--- config.mk ---
export PLATFORM = ihp-sg13g2
export DESIGN_NAME = seq_divider
export DESIGN_NICKNAME = d
export VERILOG_FILES = /design/src/rtl/seq_divider.sv
export SDC_FILE = /design/constraint.sdc
export NUM_CORES = 1
export LEC_CHECK = 0
export BUFFER_PORTS_ARGS = -buffer_cell sg13g2_buf_2
export CORE_UTILIZATION = 58
export CTS_CLUSTER_DIAMETER = 120
export DETAILED_ROUTE_END_ITERATION = 10
export HOLD_SLACK_MARGIN = 0.02
export PLACE_DENSITY = 0.82
export SYNTH_ARGS = -nofsm -noshare
export SYNTH_HDL_FRONTEND = slang
export SYNTH_SLANG_ARGS = --single-unit
--- constraint.sdc ---
create_clock -name clk -period 1.8 [get_ports clk]
set_input_delay 0.36 -clock clk [delete_from_list [all_inputs] [get_ports clk]]
set_output_delay 0.36 -clock clk [all_outputs]
set_load 0.02 [all_outputs]
--- src/rtl/seq_divider.sv ---
// ---------------------------------------------------------------------------
// seq_divider
//
// Purpose:
//   Restoring radix-2 sequential divider that is sized to pair with the 8x8
//   multiplier. It divides a 16-bit unsigned dividend by an 8-bit unsigned
//   divisor and produces one quotient bit per clock. It steps through IDLE,
//   16 BUSY iterations, and one DONE cycle. A zero divisor skips the
//   iterations and reports an all-ones quotient with the dbz flag set.
//
// Ports:
//   clk        in   1   single clock; all state changes on the rising edge
//   rst        in   1   synchronous active-high reset
//   start      in   1   division request; only looked at in IDLE
//   dividend   in  16   unsigned dividend, captured on the accepted start
//   divisor    in   8   unsigned divisor, captured on the accepted start
//   quotient   out 16   registered quotient of the most recent result
//   remainder  out  8   registered remainder of the most recent result
//   busy       out  1   high while the iterations are running
//   done       out  1   one-cycle pulse when a new result is presented
//   dbz        out  1   divide-by-zero flag of the most recent result
// ---------------------------------------------------------------------------
module seq_divider (
    input  logic        clk,
    input  logic        rst,
    input  logic        start,
    input  logic [15:0] dividend,
    input  logic [7:0]  divisor,
    output logic [15:0] quotient,
    output logic [7:0]  remainder,
    output logic        busy,
    output logic        done,
    output logic        dbz
);

    typedef enum logic [1:0] {
        IDLE = 2'd0,
        BUSY = 2'd1,
        DONE = 2'd2
    } state_t;

    state_t      state;
    state_t      state_next;

    // Working registers. dvd_q starts out holding the dividend. Each
    // iteration shifts the dividend's top bit out into the partial
    // remainder and shifts a quotient bit in at the bottom. After 16
    // iterations it holds the quotient.
    logic [16:0] part_rem;
    logic [15:0] dvd_q;
    logic [7:0]  dsr;
    logic [4:0]  count;

    logic [16:0] shifted;
    logic [17:0] trial;
    logic        q_bit;
    logic [16:0] rem_next;
    logic [15:0] dvd_q_next;
    logic        last_iter;

    // One restoring step. The trial subtraction is one bit wider so its
    // sign bit tells whether the divisor fits. A set bit shifted out of
    // the partial remainder's MSB means the value certainly exceeds any
    // 8-bit divisor, so that bit also forces the subtraction to be kept.
    always_comb begin
        shifted    = {part_rem[15:0], dvd_q[15]};
        trial      = {1'b0, shifted} - {10'd0, dsr};
        q_bit      = part_rem[16] | ~trial[17];
        rem_next   = q_bit ? trial[16:0] : shifted;
        dvd_q_next = {dvd_q[14:0], q_bit};
        last_iter  = (count == 5'd15);
    end

    // State register.
    always_ff @(posedge clk) begin
        if (rst) begin
            state <= IDLE;
        end else begin
            state <= state_next;
        end
    end

    // Next-state logic. A zero divisor goes straight to DONE because its
    // result is fixed. DONE always falls back to IDLE, so a start held
    // high gives one division every 18 cycles.
    always_comb begin
        state_next = state;
        case (state)
            IDLE: begin
                if (start) begin
                    state_next = (divisor == 8'd0) ? DONE : BUSY;
                end
            end
            BUSY: begin
                if (last_iter) begin
                    state_next = DONE;
                end
            end
            DONE: begin
                state_next = IDLE;
            end
            default: begin
                state_next = IDLE;
            end
        endcase
    end

    // Datapath. The result registers are written only when a result is
    // final: on a zero-divisor start or on the last iteration. They
    // therefore keep the previous answer while the iterations run.
    // Operands are captured only on an accepted start, so later input
    // changes have no effect.
    always_ff @(posedge clk) begin
        if (rst) begin
            part_rem  <= 17'd0;
            dvd_q     <= 16'd0;
            dsr       <= 8'd0;
            count     <= 5'd0;
            quotient  <= 16'd0;
            remainder <= 8'd0;
            dbz       <= 1'b0;
        end else begin
            case (state)
                IDLE: begin
                    if (start) begin
                        part_rem <= 17'd0;
                        count    <= 5'd0;
                        dvd_q    <= dividend;
                        dsr      <= divisor;
                        if (divisor == 8'd0) begin
                            quotient  <= 16'hFFFF;
                            remainder <= dividend[7:0];
                            dbz       <= 1'b1;
                        end
                    end
                end
                BUSY: begin
                    part_rem <= rem_next;
                    dvd_q    <= dvd_q_next;
                    count    <= count + 5'd1;
                    if (last_iter) begin
                        quotient  <= dvd_q_next;
                        remainder <= rem_next[7:0];
                        dbz       <= 1'b0;
                    end
                end
                default: begin
                end
            endcase
        end
    end

    assign busy = (state == BUSY);
    assign done = (state == DONE);

endmodule

==> results.yml, run 1 <==
synth:
  syn_inst: 498
  netlist_area_mm2: 0.007452
  synthFlopType: "dfrbpq_1"
  ys_seq_area_frac: 0.4799
  synth_seq_cells: 73
  yosysUniqueCellTypes: 33
  avgSynthCellArea_um2: 14.96
  synth_warnings: 1
cts:
  cts_tree: "built"
  cts.clk_slew.worst_paths_ps: 30
  ctsHoldBuffers: 0
  h-tree-depth: 4
  cts_setup_buffers: 0
  cts.sink_count: 73
  cts_buffer_depth: 2
  cts-root-buf: "buf_4"
  postCtsResizedCells: 0
  clkLatencyLatePin_ps: 330
  cts_buffers: 17
critical_path:
  path_buf_inv: 1
  slowest_stage: "a221oi_1"
  path_cells: "nor2b_2 > a221oi_1 > o21ai_1 > buf_1 > nand3_1 > xnor2_1 > a221oi_1 > o21ai_1"
  crit_type: "flop to flop"
  cpLargestDelayFamily: "compound AO/OA/AOI/OAI gates"
  cp_max_fo: 6
  crit_arrival_ps: 1770
  cp-start-kind: "flop"
  crit_required_ps: 2010
  slowest_delay_ps: 270
  end_kind: "flop"
timing:
  worst_clock_skew_ps: 4.068
  finalSetupViolations: 0
  drv_fanout: 1
  rsz0062_at_grt: "false"
  setup-tns-final_ps: 0
  period_minus_slack_ps: 1567
  drv_slew: 0
  max-slew-margin-rel: 0.8916
  fmax_mhz: 638.1
  post-route-period-util: 0.8707
  hold_viol_final: 0
  worst_pin_slew_ps: 271.7
cells_and_area:
  area_growth_syn_to_layout_pct: 18.82
  drive_above_1_share: 0.1227
  fillCellCount: 598
  utilization: 0.7161
  fin_nets: 674
  diodes: 0
pwr:
  powerDensity_mw_per_mm2: 460.7
  peakVddDrop_uv: 7099
  p_leak_nw: 261.3
placed_design:
  place.gp.congestion: 0.4856
  port_buffers: 53
  hpwl_um: 11120
route:
  antenna_left: 0
  routedWlPerCell_um: 21.48
  drt_iter0_markers: 292
  drcViolationCount: 0
  routed_wl_um: 14010
  via_per_inst: 5.778
  first_pass_iters: 4
  vias: 3767
floorplan:
  row_count: 29
  initial_core_util: 0.6026
  core_mm2: 0.01237
  die_area_mm2: 0.02201
  nWellTaps: 0
  ios: 54
  die_y_um: 148.4
  die_w_um: 148.4
global_routing:
  grt_pass1_wl_um: 22740
  grt_max_degree: 17
  grt_pass1_vias: 3716
  grt.overflow.total: 0
  grtUsageTotal: 0.09001
  antenna_found_initial: 0
flow_run:
  maxCapViolations: 0
hold_path:
  hp-class: "input port to flop"
status:
  status: "finished with violations"
  violations: "max-fanout violations"
placed cells by master (no fill, tap or decap), types with 4 or more instances in the layout:
cell type / netlist / routed
a21oi_1: 58 / 58
and4_1: 4 / 4
o21ai_1: 35 / 35
buf_8: 5 / 17
a22oi_1: 9 / 9
nor4_1: 5 / 5
mux2_1: 5 / 5
inv_1: 14 / 21
dfrbpq_1: 73 / 73
a221oi_1: 7 / 7
xnor2_1: 8 / 8
nor3_1: 34 / 34
nand2b_1: 6 / 6
buf_1: 31 / 41
nand2_1: 81 / 81
xor2_1: 5 / 5
a21o_1: 7 / 7
nand4_1: 5 / 5
and2_1: 14 / 14
tiehi: 1 / 73
buf_2: 3 / 55
nor2b_1: 9 / 9
nand3_1: 14 / 14
nor2_1: 49 / 49
worst reg2reg max path, delay by kind of cell, from the launching register on:
family,cells,stage delay [ps]
xor gates and xnor gates,1,140
and+or+nand+nor,2,300
DFF,1,190
AOI/OAI and AO/OA,4,650
buffers and inverters,1,160
layer usage:
layer / wire length (um) / vias up / track usage
Metal5: 3 / - / 0
Metal4: 496 / 2 / 0.0006297
Metal3: 5772 / 122 / 0.1328
Metal2: 7733 / 1661 / 0.2391
Metal1: - / 1982 / -
flip-flops by register name, summed over array words and instances, names as in the netlist:
| register | count |
|---|---|
| count | 5 |
| part_rem | 17 |
| dvd_q | 16 |
| dbz | 1 |
| state | 2 |
| remainder | 8 |
| dsr | 8 |
| quotient | 16 |
synthesized netlist by cell type (all sizes together) (8+ instances only):
cell type / instances / share of area
inv: 14 / 0.010
a21oi: 58 / 0.071
buf: 41 / 0.054
and2: 14 / 0.017
nor2: 49 / 0.048
nor2b: 10 / 0.013
dfrbpq: 73 / 0.48
xnor2: 8 / 0.016
a22oi: 9 / 0.013
nor3: 35 / 0.044
nand3: 14 / 0.017
nand2b: 8 / 0.011
o21ai: 35 / 0.043
nand2: 82 / 0.080
metrics by stage:
stage          total power, mW  hold slack [ps]  cell area, um^2  setup slack [ps]  std cells
2_1_floorplan            2.871            273.5             7974             403.7        570
3_3_place_gp             2.944            293.5             8424             126.3        628
3_5_place_dp             2.965            292.9             8424             93.79        628
4_1_cts                  4.090            187.4             8854             223.4        652
5_1_grt                  4.241            177.1             8854             71.96        652
6_report                 4.079            202.7             8854             232.8        652
cell families (layout without fill, tap and decap cells):
group / Yosys count / after routing / synth area share
AND/OR/NAND/NOR: 235 / 235 / 0.2659
flip-flops: 73 / 73 / 0.4799
XOR/XNOR: 13 / 13 / 0.02532
AO/OA/AOI/OAI: 116 / 116 / 0.1519
buffers and inverters: 55 / 137 / 0.06380
other: 1 / 73 / 0.0009740
multiplexers: 5 / 5 / 0.01217
final timing paths:
check,cells past startpoint,endpoint,start,slack [ps]
worst max-delay path,8,remainder[5],dsr[0],230
worst min-delay path,3,dsr[3],divisor[3],200
worst max register to register,8,remainder[5],dsr[0],230
worst min register to register,2,part_rem[9],part_rem[9],300
where the power goes:
| group | switching [mW] | internal [mW] |
|---|---|---|
| Combinational | 0.360 | 0.248 |
| Sequential | 0.0531 | 2.29 |
| Clock | 0.443 | 0.681 |
layout make-up:
type / instances / area (um^2) / share of cell area
tie: 73 / 529.8 / 0.05984
clock inverter: 7 / 38.10 / 0.004303
inverter: 14 / 76.20 / 0.008607
clock buffer: 17 / 391.9 / 0.04426
multi-input combinational: 369 / 3393 / 0.3832
timing repair buffer: 99 / 849.1 / 0.09590
sequential: 73 / 3576 / 0.4039
Power figures use the tool's default switching activity.
==> run 2: changes to the inputs <==
--- a/config.mk
+++ b/config.mk
@@ -5,7 +5,7 @@
 export SDC_FILE = /design/constraint.sdc
 export NUM_CORES = 1
 export LEC_CHECK = 0
-export BUFFER_PORTS_ARGS = -buffer_cell sg13g2_buf_2
+export BUFFER_PORTS_ARGS = -buffer_cell sg13g2_buf_4
 export CORE_UTILIZATION = 58
 export CTS_CLUSTER_DIAMETER = 120
 export DETAILED_ROUTE_END_ITERATION = 10
==> run 2 against run 1 <==
  * Sequential cell count unchanged
  * Final area up 3.0%
  * The flow still finishes with violations (max-fanout violations)
  * Clock skew is 0.56 ps lower
  * Maximum frequency fell by 2.9%
==> results.yml, run 2 (synthesis results as in run 1) <==
status:
  status: "finished with violations"
  violations: "max-fanout violations"
placed_design:
  hpwl_um: 11290
  dp.cells: 626
  post_dp_cell_area_mm2: 0.008676
  place.gp.congestion: 0.4844
  port_buffers: 53
cts:
  cts-root-buf: "buf_4"
  cts_setup_buffers: 0
  cts.sink_count: 73
  postCtsResizedCells: 0
  clkLatencyLatePin_ps: 340
  cts.clk_slew.worst_paths_ps: 30
  h-tree-depth: 4
  cts_buffers: 17
  cts_tree: "built"
  ctsHoldBuffers: 0
  cts_buffer_depth: 2
critical_path:
  r2r_cells: 8
  crit_start: "part_rem[4]"
  cpLargestDelayFamily: "simple AND/OR/NAND/NOR gates"
  crit_path_end: "part_rem[0]"
  crit_arrival_ps: 1810
  cp-start-kind: "flop"
  path_cells: "nand2b_2 > a221oi_1 > nand2b_2 > and2_1 > buf_1 > a21oi_1 > xnor2_1 > o21ai_1"
  crit_cells: 8
  rrSetupSlack_ps: 190
  crit_type: "flop to flop"
  r2r_start: "part_rem[4]"
  path_buf_inv: 1
  end_kind: "flop"
  slowest_delay_ps: 240
  r2r-end: "part_rem[0]"
  cp_common_cell: "nand2b_2"
  cp_max_fo: 8
  crit_required_ps: 1990
  slowest_stage: "a221oi_1"
floorplan:
  ios: 54
  die_w_um: 148.4
  initial_core_util: 0.6026
  die_y_um: 148.4
  core_mm2: 0.01237
  die_area_mm2: 0.02201
  row_count: 29
  nWellTaps: 0
global_routing:
  antenna_found_initial: 0
  grt_max_degree: 17
  grtUsageTotal: 0.09175
  grt_pass1_wl_um: 22990
  grt_pass1_vias: 3657
  grt.overflow.total: 0
flow_run:
  maxCapViolations: 0
cells_and_area:
  diodes: 0
  multi_input_area_mm2: 0.003393
  drive_above_1_share: 0.1212
  fin_area_mm2: 0.009121
  area_growth_syn_to_layout_pct: 22.40
  top_regs: "part_rem (17), dvd_q (16), quotient (16)"
  largest_register_ffs: 17
  fin_nets: 674
  final_cell_mix: "nand2_1, dfrbpq_1, tiehi"
  layout_commonest_cell: "nand2_1"
  top_register: "part_rem"
  fillCellCount: 596
  final_cells: 652
  regArea_mm2: 0.003576
route:
  antenna_left: 0
  top_layer_used: "Metal4"
  drcViolationCount: 0
  first_pass_iters: 5
  routed-wl-metal4_um: 626
  wirelength_metal2_um: 7720
  wl_metal3_um: 5922
  routedWlPerCell_um: 21.88
  via_per_inst: 5.791
  vias: 3776
  routed_wl_um: 14270
  drt_iter0_markers: 261
hold_path:
  hp-class: "input port to flop"
timing:
  post-route-period-util: 0.8963
  fmax_mhz: 619.8
  drv_fanout: 1
  worst_pin_slew_ps: 296.6
  period_minus_slack_ps: 1613
  finalSetupViolations: 0
  worst_clock_skew_ps: 3.508
  setup-tns-final_ps: 0
  hold_viol_final: 0
  rsz0062_at_grt: "false"
  max-slew-margin-rel: 0.8817
  drv_slew: 0
pwr:
  powerDensity_mw_per_mm2: 447.8
  p_int_mw: 3.225
  power_frac_clock: 0.276
  peakVddDrop_uv: 6377
  power.net_switching_uw: 859.2
  pwr-share-seq: 0.575
  p_sw_frac: 0.2104
  comb_power_share: 0.149
  p_leak_nw: 248.9
## run 2: changes by cell type in the layout (fill, tap and decap cells not counted)
cell	before	now
buf_8	17	16
buf_4	3	55
buf_2	55	3
buf_1	41	42
## run 2: cell type report
cell class / count / share of cell area
repair buffers: 99 / 0.1223
inverters: 14 / 0.008355
tie cells: 73 / 0.05809
flip-flops and latches: 73 / 0.3921
multi-input cells: 369 / 0.3720
clock buffers: 17 / 0.04297
clock inverters: 7 / 0.004177
## run 2: through the flow
| stage | util | hold WS (ps) | power (mW) | setup slack [ps] |
|---|---|---|---|---|
| after CTS | 0.7365 | 176.0 | 4.091 | 119.7 |
| final | 0.7376 | 181.6 | 4.084 | 186.6 |
| after detailed placement | 0.7017 | 293.7 | 2.966 | 99.55 |
| after global routing | 0.7376 | 158.3 | 4.248 | 75.90 |
| after global placement | 0.7017 | 293.3 | 2.943 | 151.1 |
| after floorplan | - | 273.5 | 2.871 | 403.7 |
## run 2: worst reg2reg max path: stages, from the launching register on
cell and delay [ps]:
dfrbpq_1 220, nand2b_2 190, a221oi_1 240, nand2b_2 170
and2_1 180, buf_1 130, a21oi_1 90, xnor2_1 130
o21ai_1 120
## run 2: worst min path at each step
| stage | startpoint | endpoint | slack [ps] | cells after the start |
|---|---|---|---|---|
| 6_report | rst | dvd_q[10] | 180 | 2 |
| 5_1_grt | rst | quotient[11] | 160 | 2 |
| 4_1_cts | rst | dvd_q[10] | 180 | 2 |
| 3_5_place_dp | part_rem[9] | part_rem[9] | 290 | 2 |
| 3_3_place_gp | part_rem[9] | part_rem[9] | 290 | 2 |
| 2_1_floorplan | part_rem[9] | part_rem[9] | 270 | 2 |
## run 2: routing by layer
layer   track usage  vias up
Metal4            0        0
Metal5            0        -
Metal1            -     1983
Metal2       0.2525     1664
Metal3       0.1291      129
## run 2: power groups by stage
| stage | Combinational, mW | Sequential, mW | Clock (mW) |
|---|---|---|---|
| 2_1_floorplan | 0.523 | 2.35 | 0 |
| 3_3_place_gp | 0.578 | 2.37 | 0 |
| 3_5_place_dp | 0.596 | 2.37 | 0 |
| 4_1_cts | 0.598 | 2.35 | 1.15 |
| 5_1_grt | 0.676 | 2.35 | 1.22 |
| 6_report | 0.610 | 2.35 | 1.13 |
==> run 3: changes to the inputs <==
==> constraint.sdc (replaced) <==
create_clock -name clk -period 1.64 [get_ports clk]
set_input_delay 0.328 -clock clk [delete_from_list [all_inputs] [get_ports clk]]
set_output_delay 0.328 -clock clk [all_outputs]
set_load 0.02 [all_outputs]
==> run 3 against run 2 <==
  * The run still ends with max-fanout violations unresolved
  * Final area rose by 2.4%
  * Register-to-register slack worse by 90 ps
  * Non-clock buffer count is 19 higher
  * First-iteration DRC count up 16%
  * Clock skew is 8.8 ps higher
  * Global-route usage up 0.17 points
  * Combinational power is 19% higher
  * Clock power rose by 9%
  * Maximum frequency up 4.8%
  * Sequential share of layout area shrank 0.86 points
  * Via count rose by 4.6%
  * Sequential power rose by 9.4%
  * Critical path type unchanged
  * Largest cell class unchanged
  * Highest routed layer is now Metal5
==> results.yml, run 3 (synthesis results as in run 1) <==
critical_path:
  crit_required_ps: 1850
  crit_path_end: "part_rem[6]"
  crit_arrival_ps: 1750
  cp-start-kind: "flop"
  rrSetupSlack_ps: 100
  end_kind: "flop"
  crit_start: "dsr[0]"
  r2r-end: "part_rem[6]"
  r2r_cells: 9
  r2r_start: "dsr[0]"
  cp_max_fo: 4
  crit_type: "flop to flop"
pwr:
  powerDensity_mw_per_mm2: 485.0
  p_leak_nw: 247.5
  peakVddDrop_uv: 6619
floorplan:
  ios: 54
  die_w_um: 148.4
  row_count: 29
  die_y_um: 148.4
  core_mm2: 0.01237
  die_area_mm2: 0.02201
  nWellTaps: 0
  initial_core_util: 0.6026
route:
  via_per_inst: 5.887
  routedWlPerCell_um: 22.23
  drcViolationCount: 0
  wl_metal3_um: 5950
  drt_iter0_markers: 302
  routed-wl-metal4_um: 748
  vias: 3950
  wirelength_metal2_um: 8165
  first_pass_iters: 5
  antenna_left: 0
  routed_wl_um: 14920
status:
  status: "finished with violations"
  violations: "max-fanout violations"
timing:
  worst_clock_skew_ps: 12.28
  finalSetupViolations: 0
  drv_slew: 0
  period_minus_slack_ps: 1539
  finalWorstSetupSlack_ps: 101.0
  fmax_mhz: 649.8
  max-slew-margin-rel: 0.8931
  hold_viol_final: 0
  worst_pin_slew_ps: 267.9
  post-route-period-util: 0.9384
  drv_fanout: 1
cts:
  ctsHoldBuffers: 0
  cts_buffer_depth: 2
  cts_buffers: 17
  cts.sink_count: 73
  clkLatencyLatePin_ps: 340
  cts-root-buf: "buf_4"
  cts_tree: "built"
  cts.clk_slew.worst_paths_ps: 30
  h-tree-depth: 4
cells_and_area:
  fin_area_mm2: 0.009339
  top_regs: "part_rem (17), dvd_q (16), quotient (16)"
  top_register: "part_rem"
  drive_above_1_share: 0.1431
  area_growth_syn_to_layout_pct: 25.32
  layout_commonest_cell: "nand2_1"
  fillCellCount: 558
  final_cells: 671
  diodes: 0
  final_cell_mix: "nand2_1, tiehi, dfrbpq_1"
  largest_register_ffs: 17
  fin_nets: 693
hold_path:
  hp-class: "input port to flop"
global_routing:
  grt_pass1_vias: 3754
  grt.overflow.total: 0
  antenna_found_initial: 0
  grtUsageTotal: 0.09344
  grt_max_degree: 17
  grt_pass1_wl_um: 23320
placed_design:
  port_buffers: 53
  place.gp.congestion: 0.4813
  hpwl_um: 11630
  post-place-ws_ps: 0.1680
  dp.cells: 635
  post_dp_cell_area_mm2: 0.008769
flow_run:
  maxCapViolations: 0
run 3: routing by layer:
metal / share of wire / up-vias / GRT usage
Metal1: - / 2021 / -
Metal2: 0.55 / 1788 / 0.2513
Metal3: 0.40 / 136 / 0.1342
Metal4: 0.050 / 5 / 0.002309
Metal5: 0.0036 / - / 0
run 3: layout make-up:
| class | count | area (um^2) | area share |
|---|---|---|---|
| Clock inverter | 7 | 38.10 | 0.004080 |
| Timing Repair Buffer | 118 | 1286 | 0.1378 |
| Tie cell | 73 | 529.8 | 0.05673 |
| Clock buffer | 17 | 391.9 | 0.04197 |
| Multi-Input combinational cell | 369 | 3435 | 0.3678 |
| Sequential cell | 73 | 3582 | 0.3835 |
| Inverter | 14 | 76.20 | 0.008160 |
run 3: critical path, cell delays in order, from the launching register on:
cell	delay, ps
dfrbpq_2	190
nor2b_2	120
a221oi_1	80
buf_2	100
o21ai_1	190
buf_2	160
a221oi_1	100
nor4_2	190
xor2_1	180
o21ai_1	90
run 3: repair_timing:
action                                  4_1_cts  5_1_grt
setup buffers                                 0       12
pin swaps                                     0        7
gates resized for setup                       1       11
endpoints found under the setup margin        1       23
gates cloned                                  0        0
endpoints found under the hold margin         0        0
run 3: worst min path at each step:
stage / startpoint / to / slack (ps) / depth (start not counted)
after floorplan: part_rem[9] / part_rem[9] / 270 / 2
after global placement: part_rem[9] / part_rem[9] / 290 / 2
after detailed placement: part_rem[9] / part_rem[9] / 300 / 2
after CTS: divisor[5] / dsr[5] / 150 / 3
after global routing: divisor[5] / dsr[5] / 140 / 3
final: rst / dvd_q[8] / 160 / 2
run 3: metrics by stage:
step | TNS [ps] | hold slack, ps | total power, mW | util
after global routing | -49.29 | 139.8 | 4.719 | 0.7552
after floorplan | 0 | 273.5 | 3.152 | -
after CTS | 0 | 154.2 | 4.508 | 0.7442
after global placement | 0 | 292.5 | 3.259 | 0.7092
after detailed placement | 0 | 295.7 | 3.278 | 0.7092
final | 0 | 157.9 | 4.529 | 0.7552
run 3: power breakdown:
| group | internal [mW] | switching [mW] |
|---|---|---|
| registers | 2.52 | 0.0566 |
| clock network | 0.748 | 0.479 |
| logic | 0.315 | 0.412 |
| total | 3.58 | 0.948 |
